File: src/rtl/seq_mul_gen.sv
// seq_mul_gen: sequential shift-and-add multiplier, one multiplier bit per cycle.
// Operands are converted to magnitudes on start and the sign is applied in FIX,
// so the accumulator never overflows, including -2^(N-1) * -2^(N-1).
// The optional early-exit feature is enabled by defining SEQ_MUL_EARLY_EXIT_EN.
// Without it, RUN always lasts N cycles. Product values are the same in both builds.
// Handshake: start is accepted only in IDLE or DONE. busy is high while the operation
// is in flight (RUN, FIX). done pulses for exactly one cycle in DONE, when product and
// run_cycles become valid. product holds until the next FIX.
module seq_mul_gen #(
    parameter int N  = 8,
    parameter int CW = $clog2(N + 1)
) (
    input  logic             clk,
    input  logic             rst,
    input  logic             start,
    input  logic             signed_op,
    input  logic [N-1:0]     A,
    input  logic [N-1:0]     B,
    output logic [2*N-1:0]   product,
    output logic             busy,
    output logic             done,
    output logic [CW-1:0]    run_cycles,
    output logic [1:0]       dbg_state
);

    typedef enum logic [1:0] {
        IDLE = 2'd0,
        RUN  = 2'd1,
        FIX  = 2'd2,
        DONE = 2'd3
    } state_t;

    state_t         state;
    logic [2*N-1:0] mcand;
    logic [N-1:0]   mplier;
    logic [2*N-1:0] acc;
    logic           neg;
    logic [CW-1:0]  cnt;

    logic [N-1:0]   a_mag;
    logic [N-1:0]   b_mag;
    logic [N-1:0]   mplier_next;
    logic           last_step;

    assign dbg_state = state;

    // Operand magnitudes and the RUN exit condition for the current cycle
    always_comb begin
        a_mag       = (signed_op && A[N-1]) ? (~A + 1'b1) : A;
        b_mag       = (signed_op && B[N-1]) ? (~B + 1'b1) : B;
        mplier_next = mplier >> 1;
`ifdef SEQ_MUL_EARLY_EXIT_EN
        last_step   = (mplier_next == '0);
`else
        last_step   = (cnt == CW'(N - 1));
`endif
    end

    // Control FSM with datapath registers and registered outputs
    always_ff @(posedge clk or negedge rst) begin
        if (!rst) begin
            state      <= IDLE;
            mcand      <= '0;
            mplier     <= '0;
            acc        <= '0;
            neg        <= 1'b0;
            cnt        <= '0;
            product    <= '0;
            run_cycles <= '0;
            busy       <= 1'b0;
            done       <= 1'b0;
        end else begin
            done <= 1'b0;
            case (state)
                IDLE, DONE: begin
                    if (start) begin
                        mcand  <= {{N{1'b0}}, a_mag};
                        mplier <= b_mag;
                        neg    <= signed_op & (A[N-1] ^ B[N-1]);
                        acc    <= '0;
                        cnt    <= '0;
                        busy   <= 1'b1;
                        state  <= RUN;
                    end else begin
                        state  <= IDLE;
                    end
                end
                RUN: begin
                    if (mplier[0]) begin
                        acc <= acc + mcand;
                    end
                    mcand  <= mcand << 1;
                    mplier <= mplier_next;
                    cnt    <= cnt + 1'b1;
                    if (last_step) begin
                        state <= FIX;
                    end
                end
                FIX: begin
                    product    <= neg ? (~acc + 1'b1) : acc;
                    run_cycles <= cnt;
                    busy       <= 1'b0;
                    done       <= 1'b1;
                    state      <= DONE;
                end
                default: begin
                    state <= IDLE;
                end
            endcase
        end
    end

endmodule

File: config.mk
export PLATFORM = asap7
export DESIGN_NAME = seq_mul_gen
export DESIGN_NICKNAME = d
export VERILOG_FILES = /design/src/rtl/seq_mul_gen.sv
export SDC_FILE = /design/constraint.sdc
export NUM_CORES = 1
export LEC_CHECK = 0
export BUFFER_PORTS_ARGS = -buffer_cell BUFx2_ASAP7_75t_R
export CAP_MARGIN = 40
export CORE_MARGIN = 0.5
export CORE_UTILIZATION = 55
export CORNER = TC
export CTS_CLUSTER_SIZE = 14
export DETAILED_ROUTE_END_ITERATION = 12
export GPL_ROUTABILITY_DRIVEN = 0
export PLACE_DENSITY = 0.77
export SETUP_SLACK_MARGIN = 30.0
export SLEW_MARGIN = 40
export SYNTH_ARGS = -nofsm -noshare
export SYNTH_HDL_FRONTEND = slang
export SYNTH_SLANG_ARGS = --single-unit
File: constraint.sdc
# times in ps, capacitances in fF
create_clock -name clk -period 770 [get_ports clk]
set_clock_uncertainty 20 [all_clocks]
set_input_delay 38.5 -clock clk [delete_from_list [all_inputs] [get_ports clk]]
set_output_delay 38.5 -clock clk [all_outputs]
set_load 0.5 [all_outputs]
* After elaboration in Yosys (flattened, before gate mapping)
Cells that the tools add are included. Widths: inputs -> output; s select.
Cells by class: reductions and logical operators 10, bitwise operators 5, mux-type cells 18, add/subtract/negate cells 5, equality and inequality tests 7
Operators by type and width (number):
- $mux 16 | 4
- $pmux 16 s2 | 2
- $mux 8 | 3
- $add 16x1->16 const B | 1
- $add 16x16->16 | 1
- $add 8x1->8 const B | 2
- $not 16->16 | 1
- $not 8->8 | 2
- $pmux 8 s2 | 1
- $pmux 4 s2 | 1
- $ne 2x2->1 const B | 3
- $pmux 2 s3 | 1
- $reduce_and 2->1 | 3
- $add 4x1->4 const B | 1
- $eq 2x2->1 const B | 2
- $eq 4x3->1 const B | 1
- $mux 4 | 1
- $reduce_bool 2->1 | 2
- $mux 1 | 3
- $reduce_and 3->1 | 1
- $eq 2x1->1 const B | 1
- $logic_and 1x1->1 | 2
- $logic_not 2->1 | 1
- $mux 2 | 1
- 4 further kinds | 4
Storage, ports and cells: output and inout port bits 24, logic and storage cells 55, register bits 69

* Depth between registers and ports, before layout
Gate-level depths: netlist of the first run.
word-level depth 5, gate-level depth with buffers 10, gate-level depth less buffers 9

* Least setup slack after synthesis of the first run
OpenSTA, ideal clock, no wires.
path kind register to register, start register acc[1], end register acc[12], library setup time 19.0 ps, stages on the path, launching flop included 10, slack 388.3 ps, clock period less this slack 381.7 ps, arrival 342.7 ps, buffers on the path 0, cells stage by stage DFFASRHQNx1 INVx1 FAx1 MAJx2 MAJx2 OR5x1 AND4x1 XOR2x2 AND3x1 AO21x1
On the way: cells in the longest elaborated chain, start to end 3
Ends and longest elaborated chain:
- start: declaration | RTL line 36 | logic [2*N-1:0] acc;
- start signal: assignment | RTL line 90 | acc <= acc + mcand;
- $add 16x16->16 | RTL line 90
- $mux 16 | RTL line 89 | if (mplier[0]) begin
- $pmux 16 s2 | RTL line 74 | case (state)
No other way between the ends. The select of a mux whose other input is x is not followed. A chain may end at the register's enable or synchronous reset.

* Final worst setup path of the first run
start register state[1], in the netlist dbg_state[1], end register acc[5]
On the way: cells in the longest elaborated chain, start to end 4, elaborated cells between the ends (all ways) 9
Ends and longest elaborated chain:
- start: declaration | RTL line 33 | state_t state;
- start signal: assignment | RTL line 62 | state <= IDLE;
- start signal: assignment | RTL line 83 | state <= RUN;
- start signal: assignment | RTL line 85 | state <= IDLE;
- $eq 2x2->1 or $logic_not 2->1 (tied branches) | RTL line 74
- $reduce_or 2->1 | RTL line 74
- $ne 2x2->1 (no source line) or $reduce_bool 2->1 (tied branches)
- $reduce_and 3->1 (no source line)
Several ways; a longest one is shown, not always the timed one.

==> metrics.txt, run 1 <==
critical path fanouts, max=24; crit path from=dbg_state[1]; GRT overflow=0; Achievable Freq=2190 MHz; setup violators final=0; CTS Buffer Depth=2; WL per Instance=1.78 um; Slew @ Worst Pin=148 ps; CTS tree=done; largest net degree at the start of global routing=34; RSZ-0062 raised after global routing=no; # diodes=0; Port Buffers=43; Slowest cell on crit path=OR3x1; final non-filler cell total=692; Final period util=59.2%; drt first pass iters=3; Max-Cap Viols=0; Final ANT Viol Nets=0; first-pass GRT wire length=2.05 mm; post-synthesis register bit count=69; Unique masters post-synth=47; total track usage=10.4%; final hold vios=0; status=completed; initial drt markers=138; routed wire length=1.23 mm; WS Path Type=flop to flop; Die Wd=12.4 um; R2R depth=8; Worst Hold Path EP=mplier[6]; Max transition margin=53.7%; die height=12.4 um; Post-Synthesis Cells=498; cts bufs inserted=9; CP max stage delay=91 ps; Net count, final=624; Critical Path RT=809 ps; drt drc=0; WP data arrival=495 ps; Setup TNS=0 ps; Die Footprint=154 sq um; placed cell count=658; starting density of the core=55.5%; vias in the first global route=4,419; H-tree Lvls=3; FF-to-FF End=acc[5]; Async SR Flop Fraction=100%; most frequent cells in the layout=69 x DFFASRHQNx1, 69 x TIEHIx1, 59 x BUFx2; reg2reg setup slack=314 ps; core area=129 sq um; Root Buffer=BUFx4; CTS sink count=69; I/O pins=44; LEAKAGE=0.0549 uW; HP Class=input pin to flop; FP Rows=42; CP startpoint kind=flop; fraction of layout cells with a size suffix above 1=38.2%; Pwr Density=8900 mW/mm^2; Post-synth top flop=DFFASRHQNx1; sequential fraction of the synthesis area=36.6%; post-CTS setup buffer count=0; Clock transition at path regs=28 ps; FF-to-FF Start=dbg_state[1]; crit-path cells=INVx2 > NAND2x2 > INVx2 > OR3x1 > NAND2x2 > OA21x2 > NOR2x1 > AO21x1; Final Critical Period=456 ps; Slew Limit Fails=0; Worst-Skew Late Latency=65 ps; post-DR vias/cell=7.02; hold path start=B[6]; Worst VDD drop=0.00295 V; Min-Delay Path Depth=4; DP HPWL=936 um; area delta synth->final=12.5%; vias=4,857; Layout fillers=680; Avg Synthesized Cell Area=0.143 sq um; Mapped Area=71.4 sq um; yosys warns=1; Worst Setup End Kind=flop
==> flip-flops by register name, indices dropped and copies added, names as in the netlist <==
name and cells:
product 16, dbg_state 2, mplier 8, run_cycles 4, neg 1, cnt 4
done 1, busy 1, mcand 16, acc 16
==> timing repair <==
action,in CTS,in global routing
hold buffers,15,1
resized for setup,0,0
hold endpoints to repair,25,1
==> worst max path at each step <==
stage | slack, ps | to
after floorplan | 388 | acc[12]
after global placement | 332 | acc[5]
after detailed placement | 319 | acc[5]
after CTS | 314 | acc[5]
after global routing | 296 | acc[5]
final | 314 | acc[5]
==> metrics by stage <==
step	power [uW]	hold slack, ps	utilization (%)	area, sq um	worst slack, ps
3_3_place_gp	630	36.2	59.4	76.4	332
5_1_grt	744	0.268	62.5	80.3	296
3_5_place_dp	638	37.5	59.9	77.0	319
2_1_floorplan	611	-2.66	-	74.4	388
6_report	715	2.38	62.5	80.3	314
4_1_cts	711	1.29	62.2	80.0	314
==> routing by layer <==
layer / track usage [%] / vias up / wire length, um
M6: 0 / 0 / 0
M7: 0 / - / 0
M4: 1.40 / 32 / 97
M2: 24.9 / 2714 / 466
M5: 2.97 / 0 / 25
M1: - / 1850 / -
M3: 21.8 / 261 / 643
==> layout make-up <==
| cell class | instances | area (sq um) | area share [%] |
|---|---|---|---|
| multi-input combinational | 340 | 39.3 | 49.0 |
| tie | 69 | 3.02 | 3.76 |
| timing repair buffer | 65 | 5.35 | 6.66 |
| tap | 84 | 2.45 | 3.05 |
| clock buffer | 9 | 0.919 | 1.14 |
| clock inverter | 7 | 0.933 | 1.16 |
| inverter | 49 | 2.17 | 2.70 |
| sequential | 69 | 26.2 | 32.6 |
==> where the power goes <==
group / internal, uW / switching, uW / leakage, uW / total [uW]
logic: 223 / 185 / 0.0417 / 408
registers: 158 / 76.2 / 0.0112 / 234
clock network: 26.8 / 45.8 / 0.00197 / 72.6
total: 408 / 307 / 0.0549 / 715
==> worst max-delay path: cells and delay by family, from the launching register on <==
| family | cells | cell delay (ps) |
|---|---|---|
| AO/OA/AOI/OAI | 2 | 58 |
| flip-flops | 1 | 84 |
| buffers and inverters | 2 | 78 |
| AND/OR/NAND/NOR | 4 | 197 |
==> synthesized netlist by cell type, types with 11 or more instances <==
cell type / instances / area, sq um
XNOR2x2: 30 / 4.81
OR2x2: 11 / 0.962
DFFASRHQNx1: 69 / 26.2
OAI21x1: 26 / 3.03
AND3x1: 19 / 1.66
AND2x2: 26 / 2.27
OR3x1: 23 / 2.01
OA211x2: 12 / 1.40
INVx1: 47 / 2.06
OAI22x1: 11 / 1.60
BUFx2: 19 / 1.39
OA21x2: 25 / 2.55
NAND2x1: 14 / 1.22
AO21x1: 46 / 4.02
XOR2x2: 15 / 2.41
==> cell families (layout without fill, tap and decap cells) <==
| family | after synthesis | in the layout | synth area share [%] |
|---|---|---|---|
| compound gates | 157 | 157 | 25.2 |
| other cells | 1 | 69 | 0.0613 |
| simple gates | 122 | 122 | 16.1 |
| buf+inv | 88 | 130 | 8.21 |
| xor+xnor | 55 | 55 | 12.6 |
| flops | 69 | 69 | 36.6 |
| fa+ha+maj | 6 | 6 | 1.20 |
Power figures use the tool's default switching activity.
==> run 2: changes to the inputs <==
Clock period 770 ps to 445 ps, I/O delays scaled along.
==> metrics.txt, run 2 (synthesis results as in run 1) <==
crit-path cells=XNOR2x1 > OR4x1 > OA211x2 > OA221x2 > XOR2x2 > OA21x2 > OAI21x1; vias=5,027 (+3.5%); Crit path depth=7 (-1); CP bufs+invs=0 (-2); drt first pass iters=4 (+1); CP max stage delay=100 ps (+9 ps); area delta synth->final=14.6%; post-cts sizing count=0 (unchanged); die height=12.4 um (unchanged); Critical Path RT=468 ps (-341 ps); GR Util M4=2.24% (+0.84 points); routed wire length=1.27 mm (+3.3%); post-CTS setup buffer count=0 (unchanged); Net count, final=649 (+4.0%); starting density of the core=55.5% (unchanged); R2R depth=7 (-1); FF-to-FF Start=acc[7]; Worst-Skew Late Latency=63 ps (-2 ps); Slew Limit Fails=0 (unchanged); # diodes=0 (unchanged); RSZ-0062 raised after global routing=no; final hold vios=0 (unchanged); largest net degree at the start of global routing=27 (-21%); first-pass GRT wire length=2.13 mm (+3.8%); Layout fillers=639 (-6.0%); Slew @ Worst Pin=147 ps (-1.56 ps); I/O pins=44 (unchanged); Worst Setup End Kind=flop; fraction of layout cells with a size suffix above 1=40.5% (+2.3 points); setup violators final=0 (unchanged); Achievable Freq=2640 MHz (+20%); Largest regs=acc: 16 flops, mcand: 16 flops, product: 16 flops; Final Critical Period=378 ps (-77.4 ps); leading cell type in the layout, fill and taps excluded=BUFx2; Max transition margin=54.2% (+0.49 points); Die Footprint=154 sq um (unchanged); Clock transition at path regs=21 ps (-6 ps); Max-Cap Viols=0 (unchanged); Setup TNS=0 ps (unchanged); Worst Hold Slack=3.44 ps (+1.05 ps); Tot Pwr=1260 uW (+76%); CTS Buffer Depth=2 (unchanged); total track usage=10.7% (+0.29 points); WP data arrival=402 ps (-93 ps); Final period util=85.1% (+26 points); HP Class=input pin to flop; drt drc=0 (unchanged); WS Path Type=flop to flop; cts bufs inserted=9 (unchanged); Die Wd=12.4 um (unchanged); DP HPWL=957 um (+2.2%); multi-input gate area in the final layout=39.3 sq um (unchanged); post-DR vias/cell=7.02 (about the same); crit-path leading delay family=compound AO/OA/AOI/OAI gates; core area=129 sq um (unchanged); Port Buffers=43 (unchanged); M3 Usage GRT=21.8% (+0.041 points); initial drt markers=136 (-1.4%); FP Rows=42 (unchanged); Worst VDD drop=0.00488 V (+66%); hold path start=B[2]; WL per Instance=1.78 um (-0.14%); M2 GRT Util=25.9% (+0.99 points); crit path from=acc[7]; Final ANT Viol Nets=0 (unchanged); Slowest cell on crit path=DFFASRHQNx1; Min-Delay Path Depth=5 (+1); CTS sink count=69 (unchanged); most frequent cells in the layout=74 x BUFx2, 69 x DFFASRHQNx1, 69 x TIEHIx1; CTS tree=done; critical path fanouts, max=10 (-58%); status=completed; CP startpoint kind=flop; Root Buffer=BUFx4; LEAKAGE=0.0569 uW (+3.7%); GRT busiest layer=M2; register area=26.2 sq um (unchanged); H-tree Lvls=3 (unchanged); Pwr Density=15,300 mW/mm^2 (+72%); vias in the first global route=4,661 (+5.5%); GRT overflow=0 (unchanged); Post-CTS Hold Buffers=26 (+11)
## run 2: worst reg2reg max path, stage delays in order (launching register included)
cell and delay [ps]:
DFFASRHQNx1 100, XNOR2x1 46, OR4x1 51, OA211x2 37, OA221x2 38, XOR2x2 30
OA21x2 26, OAI21x1 11
## run 2: final cells by class
cell class	instances	area share [%]
tap	84	2.99
clock inverter	3	0.285
multi-input combinational	340	48.1
timing repair buffer	90	8.68
sequential	69	32.0
tie	69	3.69
clock buffer	12	1.67
inverter	49	2.65
## run 2: path summary, 6_finish.rpt
path / to / slack (ps)
max in group asynchronous: product[10] / 276
min: mplier[2] / 3
min reg2reg: mplier[2] / 36
min in group asynchronous: product[15] / 10
max: acc[13] / 67
max reg2reg: acc[13] / 67
## run 2: metrics by stage
step	setup slack, ps	cells	util, %	area [sq um]
detailed placement	71.0	671	60.7	78.0
global route	54.8	716	63.6	81.8
CTS	67.0	712	63.4	81.5
finish	66.5	716	63.6	81.8
global placement	73.3	669	60.3	77.6
floorplan	63.3	566	-	74.4
## run 2: layer usage
layer	vias up	wire, um
M3	306	658
M2	2794	484
M6	0	0
M7	-	0
M1	1898	-
M5	0	25
M4	29	106
## run 2: where the power goes
part	internal [uW]	switching (uW)
clock network	58.2	65.7
registers	273	113
logic	398	347
total	730	526
==> run 3: changes to the inputs <==
Settings changed: CORE_UTILIZATION 55 to 25, PLACE_DENSITY 0.77 to 0.43.
Clock period 445 ps to 420 ps, I/O delays scaled along.
==> metrics.txt, run 3 (synthesis results as in run 1) <==
Worst-Skew Late Latency=64 ps (about the same); critical path fanouts, max=5 (-5); # diodes=0 (unchanged); routed wire length=1.45 mm (+14%); CTS Buffer Depth=2 (unchanged); Root Buffer=BUFx4; WL per Instance=1.89 um (+6.4%); Final Critical Period=379 ps (+0.565 ps); Max-Cap Viols=0 (unchanged); largest net degree at the start of global routing=70 (+160%); drt first pass iters=4 (unchanged); H-tree Lvls=3 (unchanged); Slew @ Worst Pin=145 ps (-1.31 ps); M4 wire length=65 um (-39%); final hold vios=0 (unchanged); Worst VDD drop=0.00277 V (-43%); die height=17.9 um (+44%); Die Footprint=320 sq um (+110%); total track usage=5.76% (-5.0 points); Layout fillers=1,348 (+110%); WL M3=700 um (+6.4%); Worst Hold Slack=2.55 ps (-0.883 ps); Setup TNS=0 ps (unchanged); dpl cell area=79.1 sq um (+1.4%); starting density of the core=25.3% (-30 points); setup violators final=0 (unchanged); CTS tree=done; core area=282 sq um (+120%); Critical Path RT=447 ps (-21 ps); Final ANT Viol Nets=0 (unchanged); WP data arrival=406 ps (+4 ps); area delta synth->final=17.8%; DRT M2 WL=655 um (+35%); reg2reg setup slack=41 ps (-26 ps); Port Buffers=43 (unchanged); Net count, final=658 (+1.4%); RSZ-0062 raised after global routing=no; vias=4,967 (-1.2%); initial drt markers=132 (-2.9%); fin area=84.1 sq um (+2.8%); most frequent cells in the layout=77 x BUFx2, 69 x DFFASRHQNx1, 69 x TIEHIx1; Achievable Freq=2640 MHz (-0.15%); Slew Limit Fails=0 (unchanged); CTS sink count=69 (unchanged); FP Rows=62 (+48%); I/O pins=44 (unchanged); leading cell type in the layout, fill and taps excluded=BUFx2; Pwr Density=16,000 mW/mm^2 (+4.6%); drt drc=0 (unchanged); HP Class=input pin to flop; CP startpoint kind=flop; DP HPWL=1.10 mm (+15%); highest metal layer with signal wires=M5; post-cts sizing count=0 (unchanged); Worst Setup End Kind=flop; LEAKAGE=0.0585 uW (+2.9%); cts bufs inserted=9 (unchanged); GRT overflow=0 (unchanged); status=completed; WS Path Type=flop to flop; vias in the first global route=4,651 (-0.21%); Largest regs=acc: 16 flops, mcand: 16 flops, product: 16 flops; post-DR vias/cell=6.48 (-7.6%); fraction of layout cells with a size suffix above 1=41.4% (+0.93 points); Final period util=90.3% (+5.2 points); Die Wd=17.9 um (+44%); first-pass GRT wire length=2.37 mm (+11%); Clock transition at path regs=24 ps (+2 ps); Max transition margin=54.6% (+0.41 points)
-- run 3: stage by stage --
step	utilization (%)	power, uW	instances	setup slack (ps)
after CTS	29.5	1360	761	38.6
after global routing	29.8	1410	766	33.6
after global placement	28.0	1210	713	45.2
after detailed placement	28.1	1210	713	42.8
final	29.8	1350	766	40.9
after floorplan	-	1120	566	38.3
-- run 3: worst max-delay path, cell delays in order (launching register included) --
cell	delay, ps
DFFASRHQNx1	75
INVx1	23
FAx1	29
MAJx2	37
MAJx2	34
OR5x1	45
AND4x1	21
XOR2x2	35
AND3x1	25
AO21x1	17
-- run 3: what timing repair did --
action / 4_1_cts / 5_1_grt
setup endpoints to repair: 0 / 1
hold buffers: 32 / 2
endpoints found under the hold margin: 86 / 19
setup buffers: 0 / 1
-- run 3: layer usage --
metal | global-route usage (%) | vias up
M1 | - | 1916
M2 | 14.2 | 2845
M3 | 11.3 | 174
M4 | 1.19 | 32
M5 | 1.53 | 0
M6 | 0 | 0
M7 | 0 | -
-- run 3: worst paths after layout --
| kind | to | startpoint | cells after the start |
|---|---|---|---|
| min | mcand[5] | A[5] | 5 |
| max | acc[12] | mcand[1] | 9 |
| max reg2reg | acc[12] | mcand[1] | 9 |
| max in group asynchronous | mplier[4] | rst | 7 |
| min reg2reg | mplier[2] | mplier[2] | 1 |
| min in group asynchronous | product[11] | rst | 6 |
-- run 3: final cells by class --
class | instances | area, sq um | area share, %
Multi-Input combinational cell | 340 | 39.3 | 46.8
Sequential cell | 69 | 26.2 | 31.1
Timing Repair Buffer | 99 | 8.02 | 9.53
Tap cell | 124 | 3.62 | 4.30
Tie cell | 69 | 3.02 | 3.59
Inverter | 49 | 2.17 | 2.58
Clock buffer | 12 | 1.44 | 1.72
Clock inverter | 4 | 0.365 | 0.433
-- run 3: power by group --
part	internal, uW	switching [uW]	total [uW]
Sequential	289	111	400
Combinational	428	379	807
Clock	67.1	75.9	143
